### config.mk
export PLATFORM = asap7
export DESIGN_NAME = reorder_buffer
export DESIGN_NICKNAME = d
export VERILOG_FILES = /design/src/rtl/sys_defs_pkg.sv /design/src/rtl/rob_ptr.sv /design/src/rtl/reorder_buffer.sv
export SDC_FILE = /design/constraint.sdc
export NUM_CORES = 2
export LEC_CHECK = 0
export CORE_ASPECT_RATIO = 0.6
export CORE_UTILIZATION = 64
export CORNER = TC
export CTS_BUF_LIST = BUFx16f_ASAP7_75t_R
export CTS_CLUSTER_SIZE = 10
export DETAILED_ROUTE_END_ITERATION = 8
export DONT_BUFFER_PORTS = 1
export PLACE_DENSITY_LB_ADDON = 0.2
export REMOVE_ABC_BUFFERS = 1
export SYNTH_ARGS = -nofsm -noshare
export SYNTH_HDL_FRONTEND = slang
export SYNTH_HIERARCHICAL = 1
export SYNTH_MINIMUM_KEEP_SIZE = 0
export SYNTH_SLANG_ARGS = --single-unit
### constraint.sdc
# times in ps, capacitances in fF
create_clock -name clock -period 530 [get_ports clock]
set_input_delay 106 -clock clock [delete_from_list [all_inputs] [get_ports clock]]
set_output_delay 106 -clock clock [all_outputs]
set_load 5 [all_outputs]
### src/rtl/sys_defs_pkg.sv
// rtl/sys_defs_pkg.sv - shared ROB entry type, default ROB depth and the ZERO_REG macro
`define ZERO_REG 5'd0

package sys_defs;

  localparam int ROB_SZ = 8;

  typedef struct packed {
    logic        valid;
    logic        ready;
    logic [63:0] value;
    logic [4:0]  dest_reg;
    logic [63:0] dest_addr;
    logic        wr_mem;
    logic [1:0]  mem_size;
  } ROB_ENTRY;

endpackage

### src/rtl/rob_ptr.sv
// rtl/rob_ptr.sv - wrapping ROB pointer with increment enable, sync reset and clear
module rob_ptr #(
  parameter int TAG_W = 3
) (
  input  logic             i_clock,
  input  logic             i_reset,
  input  logic             i_clear,
  input  logic             i_inc,
  output logic [TAG_W-1:0] o_ptr
);

  logic [TAG_W-1:0] r_ptr;

  // Power-of-two depth, so natural overflow is the modulo wrap.
  always_ff @(posedge i_clock) begin
    if (i_reset || i_clear) begin
      r_ptr <= '0;
    end else if (i_inc) begin
      r_ptr <= r_ptr + 1'b1;
    end
  end

  assign o_ptr = r_ptr;

endmodule

### src/rtl/reorder_buffer.sv
// rtl/reorder_buffer.sv - circular reorder buffer: dispatch alloc, CDB completion, in-order retire
// Optional feature macro: ROB_SQUASH_EN adds the squash input (full flush on the next edge).
module reorder_buffer
  import sys_defs::*;
#(
  parameter  int ROB_SIZE = ROB_SZ,
  localparam int TAG_W    = $clog2(ROB_SIZE)
) (
  input  logic             clock,
  input  logic             reset,
  input  logic             dispatch_valid,
  input  ROB_ENTRY         dispatch_entry,
  output logic             rob_full,
  output logic [TAG_W-1:0] dispatch_tag,
  input  logic             cdb_valid,
  input  logic [TAG_W-1:0] cdb_tag,
  input  logic [63:0]      cdb_value,
  input  logic [63:0]      cdb_dest_addr,
`ifdef ROB_SQUASH_EN
  input  logic             squash,
`endif
  output ROB_ENTRY         head_entry,
  output logic             head_ready,
  output logic [TAG_W-1:0] commit_rob_tag
);

  ROB_ENTRY         r_entries [ROB_SIZE];
  logic [TAG_W:0]   r_count;
  logic [TAG_W-1:0] w_head;
  logic [TAG_W-1:0] w_tail;
  logic             w_alloc;
  logic             w_retire;
  logic             w_cdb_hit;
  logic             w_squash;
  ROB_ENTRY         w_new;

`ifdef ROB_SQUASH_EN
  assign w_squash = squash;
`else
  assign w_squash = 1'b0;
`endif

  // Full comes from the registered count only: a same-cycle retire never frees a slot.
  assign rob_full   = (r_count == (TAG_W + 1)'(ROB_SIZE));
  assign w_alloc    = dispatch_valid && !rob_full;
  assign head_entry = r_entries[w_head];
  assign head_ready = head_entry.valid && head_entry.ready;
  assign w_retire   = head_ready;
  assign w_cdb_hit  = cdb_valid && r_entries[cdb_tag].valid;

  assign dispatch_tag   = w_tail;
  assign commit_rob_tag = w_head;

  always_comb begin
    w_new       = dispatch_entry;
    w_new.valid = 1'b1;
    w_new.ready = 1'b0;
  end

  rob_ptr #(.TAG_W(TAG_W)) u_head_ptr (
    .i_clock (clock),
    .i_reset (reset),
    .i_clear (w_squash),
    .i_inc   (w_retire),
    .o_ptr   (w_head)
  );

  rob_ptr #(.TAG_W(TAG_W)) u_tail_ptr (
    .i_clock (clock),
    .i_reset (reset),
    .i_clear (w_squash),
    .i_inc   (w_alloc),
    .o_ptr   (w_tail)
  );

  // Retire is applied after the CDB write so a stray re-broadcast cannot resurrect the head.
  always_ff @(posedge clock) begin
    if (reset || w_squash) begin
      for (int i = 0; i < ROB_SIZE; i++) begin
        r_entries[i] <= '0;
      end
    end else begin
      if (w_cdb_hit) begin
        r_entries[cdb_tag].ready     <= 1'b1;
        r_entries[cdb_tag].value     <= cdb_value;
        r_entries[cdb_tag].dest_addr <= cdb_dest_addr;
      end
      if (w_retire) begin
        r_entries[w_head].valid <= 1'b0;
        r_entries[w_head].ready <= 1'b0;
      end
      if (w_alloc) begin
        r_entries[w_tail] <= w_new;
      end
    end
  end

  always_ff @(posedge clock) begin
    if (reset || w_squash) begin
      r_count <= '0;
    end else if (w_alloc && !w_retire) begin
      r_count <= r_count + 1'b1;
    end else if (!w_alloc && w_retire) begin
      r_count <= r_count - 1'b1;
    end
  end

endmodule
## Word level (Yosys, flattened, before mapping)

Memories as Yosys holds them, arrays and structs flattened. A register that Yosys moved wholly into a read port is not among the register bits.
Index checks and enable logic that the tools add are counted.

| storage, ports and cells | value |
|---|---|
| output and inout bits | 146 |
| bits of input ports | 273 |
| memories | 1 |
| logic and storage cells | 45 |
| memory bits (writable) | 1104 |
| register bits after elaboration | 10 |

| operators by class | value |
|---|---|
| equal/unequal tests | 1 |
| multiplexer cells | 24 |
| add/sub/neg operators | 4 |
| reductions and logical operators | 12 |

Memories:

| name | words | width | rd ports | clocked after Yosys merged registers in | wr ports | line | text |
|---|---|---|---|---|---|---|---|
| r_entries | 8 | 138 | 2 | 1 | 8 | reorder_buffer.sv:27 | `ROB_ENTRY r_entries [ROB_SIZE];` |

Operators by type and width:

| cell | count |
|---|---|
| $mux W138 | 3 |
| $reduce_or A138 Y1 | 3 |
| $mux W3 | 5 |
| $mux W1 | 12 |
| $mux W4 | 2 |
| $add A3 B1 Y3 const B | 2 |
| $logic_and A1 B1 Y1 | 5 |
| $add A4 B1 Y4 const B | 1 |
| $eq A4 B4 Y1 const B | 1 |
| $mux W2 | 2 |
| $sub A4 B1 Y4 const B | 1 |
| $logic_not A1 Y1 | 3 |
| $reduce_bool A2 Y1 | 1 |

## Depth between registers and ports, before layout

| depth | value |
|---|---|
| depth in word-level cells | 8 |
| depth in mapped cells | 13 |
| mapped depth without buffers | 11 |

## Modules after synthesis

The synthesis kept the hierarchy.

Modules (own cells, without submodules):

| module | instances | cells each | area each (um^2) |
|---|---|---|---|
| reorder_buffer | 1 | 5665 | 776.225 |
| rob_ptr | 2 | 17 | 2.129 |

## Worst setup path before layout

OpenSTA, ideal clock, no wires.

| path | value |
|---|---|
| path kind | register -> output |
| start point | register, netlist name u_head_ptr/o_ptr[2] |
| end point | output port head_entry[122] (netlist name) |
| cell stages (with the launch flop) | 9 |
| slack | 79.2 ps |
| required time | 424.0 ps |
| arrival time | 344.8 ps |
| cells stage by stage | DFFHQNx1 INVx1 BUFx2 BUFx2 OR3x1 BUFx2 BUFx2 OAI22x1 OR4x1 |

RTL lines:

| what | line | text |
|---|---|---|
| end: declaration | reorder_buffer.sv:22 | `output ROB_ENTRY head_entry,` |

==> summary.md <==
| Metric | Value |
|---|---|
| Static leakage | `roughly 0.81 uW` |
| Final Skew | `approximately 15 ps` |
| Routed length per instance | `between 4 and 5 um` |
| Max VDD drop | `around 0.0046 V` |
| Worst-Margin Slew | `406.4 ps` |
| Max Cap Violations | `0` |
| Mapped cell area | `780.5 um2` |
| Failing checks | `slew limit` |
| Min Tclk post-route | `between 500 and 600 ps` |
| # IOs | `419` |
| Total power | `5535 uW` |
| Critical Path RT | `~420 ps` |
| Dpl hpwl | `roughly 13000 um` |
| Global route overflow | `0` |
| Final ANT Viol Nets | `0` |
| Synth unique cells | `44` |
| H-tree levels | `3` |
| Worst reg-to-reg setup slack | `roughly 33 ps` |
| Synth Flop Type | `DFFHQNx1` |
| Clock transition at path regs | `between 10 and 15 ps` |
| Commonest non-fill, non-tap cells in the layout | `1121 x INVx1, 1113 x DFFHQNx1, 458 x OAI22x1` |
| Synth async-reset ratio | `0%` |
| Vias in the first global route | `between 50000 and 60000` |
| Final Net Count | `roughly 5700` |
| # clock sinks | `around 1100` |
| Die ar. | `roughly 0.0014 mm2` |
| Critical path launch point type | `flop` |
| Worst Path Class, Setup | `reg -> out` |
| Setup TNS | `0 ps` |
| Vias per std cell | `11.14` |
| PwrDens | `just under 7000 mW/mm2` |
| Fmax | `between 1.5 and 2 GHz` |
| Mapped Cells | `approximately 5700` |
| Drt pass-1 iters | `8` |
| RSZ-0062 raised after global routing | `true` |
| Area Growth Syn to Fin | `3.581%` |
| CP Data Arrival Time | `between 400 and 500 ps` |
| Endpoints failing setup | `0` |
| Die H | `slightly below 30 um` |
| GR Util All Layers | `20.91%` |
| Max transition margin | `-27.01%` |
| Largest net degree at the start of global routing | `roughly 140` |
| CTS tree | `done` |
| Later-pin clock latency in the skew report | `around 99 ps` |
| CTS Hold Buffers Added | `0` |
| Drt initial violations | `between 2000 and 2500` |
| Max clock buf depth | `3` |
| Total CTS buffers | `approximately 120` |
| Initial Util | `around two thirds` |
| Yosys reg bits | `between 1000 and 1500` |
| Worst setup EP type | `output pin` |
| Layout cell share with drive strength beyond 1 | `27.94%` |
| Syn Area/Cell | `about 0.14 um2` |
| Routed WL | `around 25000 um` |
| Commonest non-fill, non-tap cell in the layout | `INVx1` |
| N_diodes | `0` |
| Die Wd | `about 47 um` |
| Final slew viol count | `64` |
| CP Max Fanout | `26` |
| Synth warnings | `34` |
| Gpl congestion | `roughly 0.60` |
| First-pass GRT wire length | `34700 um` |
| Via Count | `about 63000` |
| Outcome | `finished with violations` |
| Worst hold path type | `in -> reg` |
| Core Region | `roughly 0.0012 mm2` |
| Clock Tree Root | `BUFx16f` |
| Number of port buffers | `0` |
| Final period util | `just under 100%` |
| Seq/Total Area, Yosys | `between 40% and 50%` |
| Drt drc | `0` |
| Layout fillers | `5731` |
| Row Count | `99` |
| Final-report hold violation count | `0` |
-- metrics by stage --
stage | std cells | setup WS [ps] | hold slack (ps) | area (um2) | util (%)
final | 5639 | 4.480 | 9.728 | 808.4 | 67.16
after global routing | 5639 | -2.032 | 4.118 | 808.4 | 67.16
after CTS | 5627 | -0.4920 | 0.6795 | 806.0 | 66.96
after detailed placement | 5490 | 66.79 | 63.52 | 761.6 | 63.27
after global placement | 5490 | 74.76 | 63.14 | 761.6 | 63.27
after floorplan | 5108 | -1021 | 62.05 | 735.7 | -
-- path summary, 6_finish.rpt --
path,end,cells past startpoint,from
worst max-delay path,head_entry[80],7,u_head_ptr/o_ptr[1]
worst min-delay path,r_entries[4][76],1,cdb_value[4]
worst max register to register,r_entries[7][38],8,r_count[1]
worst min register to register,r_entries[7][69],2,r_entries[7][69]
-- logic make-up (layout without fill, tap and decap cells) --
group	after synthesis	count (layout)	synth area share [%]
compound gates	2087	2087	36.94
xor+xnor	3	3	0.06165
fa+ha+maj	1	1	0.02615
buf+inv	1723	1414	12.11
flops	1114	1114	41.62
other cells	1	2	0.005604
simple gates	770	770	9.236
-- synthesized netlist by cell type, drive strengths merged (2+ instances only) --
cell type / number / area share [%]
AND4: 133 / 1.7
NAND2: 21 / 0.24
AO31: 2 / 0.060
OR2: 12 / 0.14
NOR2: 12 / 0.16
OAI22: 458 / 8.6
OAI21: 4 / 0.060
AND2: 412 / 4.6
AO32: 248 / 3.7
OA31: 2 / 0.056
INV: 1131 / 6.4
BUF: 592 / 5.7
OR3: 19 / 0.21
AO33: 5 / 0.093
AND3: 11 / 0.12
OR5: 4 / 0.062
AO22: 33 / 0.55
OA22: 129 / 2.4
AOI211: 3 / 0.067
XNOR2: 3 / 0.062
AOI221: 3 / 0.078
OR4: 141 / 1.8
AOI21: 6 / 0.090
OA21: 10 / 0.13
OA211: 143 / 2.1
AO222: 384 / 8.6
AO21: 272 / 3.1
DFFHQN: 1114 / 42
AO221: 385 / 7.2
AND5: 3 / 0.045
-- layer usage --
layer  share of wire, %  wire (um)  vias to the layer above  global-route usage [%]
M4                   23       5648                     1072                   10.53
M7                0.016          4                        -                 0.01234
M2                   29       7135                    32670                   47.23
M5                  5.3       1322                       45                   6.215
M3                   43      10810                     8366                   39.26
M1                    -          -                    20640                       -
M6                 0.18         44                        4                       0
-- sequential cells by signal, summed over array words and instances, names as in the netlist --
| signal | count |
|---|---|
| u_head_ptr/o_ptr | 3 |
| u_tail_ptr/o_ptr | 3 |
| r_count | 4 |
| r_entries | 1104 |
-- report_power, final --
part | switching, uW | internal, uW
Combinational | 192 | 107
Sequential | 29.8 | 2580
Clock | 1020 | 1610
Total | 1240 | 4290
-- critical path, cell delays in order (launching register included) --
cell and delay, ps:
DFFHQNx1 62, INVx4 31, INVx2 14, OR3x2 50, BUFx3 27, BUFx5 39, OAI22x1 30, OR4x1 42
-- repair_timing --
action,in CTS,in global routing
setup endpoints to repair,137,108
cloned,4,3
endpoints found under the hold margin,0,0
setup buffers,6,9
pin swaps,6,28
resized for setup,90,28
-- final cells by class --
class | instances | area, um2 | area share, %
Sequential cell | 1114 | 324.9 | 40.18
Clock buffer | 125 | 40.10 | 4.960
Inverter | 1131 | 49.81 | 6.161
Clock inverter | 2 | 0.5395 | 0.06673
Multi-Input combinational cell | 2861 | 362.1 | 44.79
Timing Repair inverter | 2 | 0.1166 | 0.01443
Tie cell | 2 | 0.08748 | 0.01082
Tap cell | 248 | 7.232 | 0.8945
Timing Repair Buffer | 154 | 23.62 | 2.922
(Power assumes the default switching activity.)
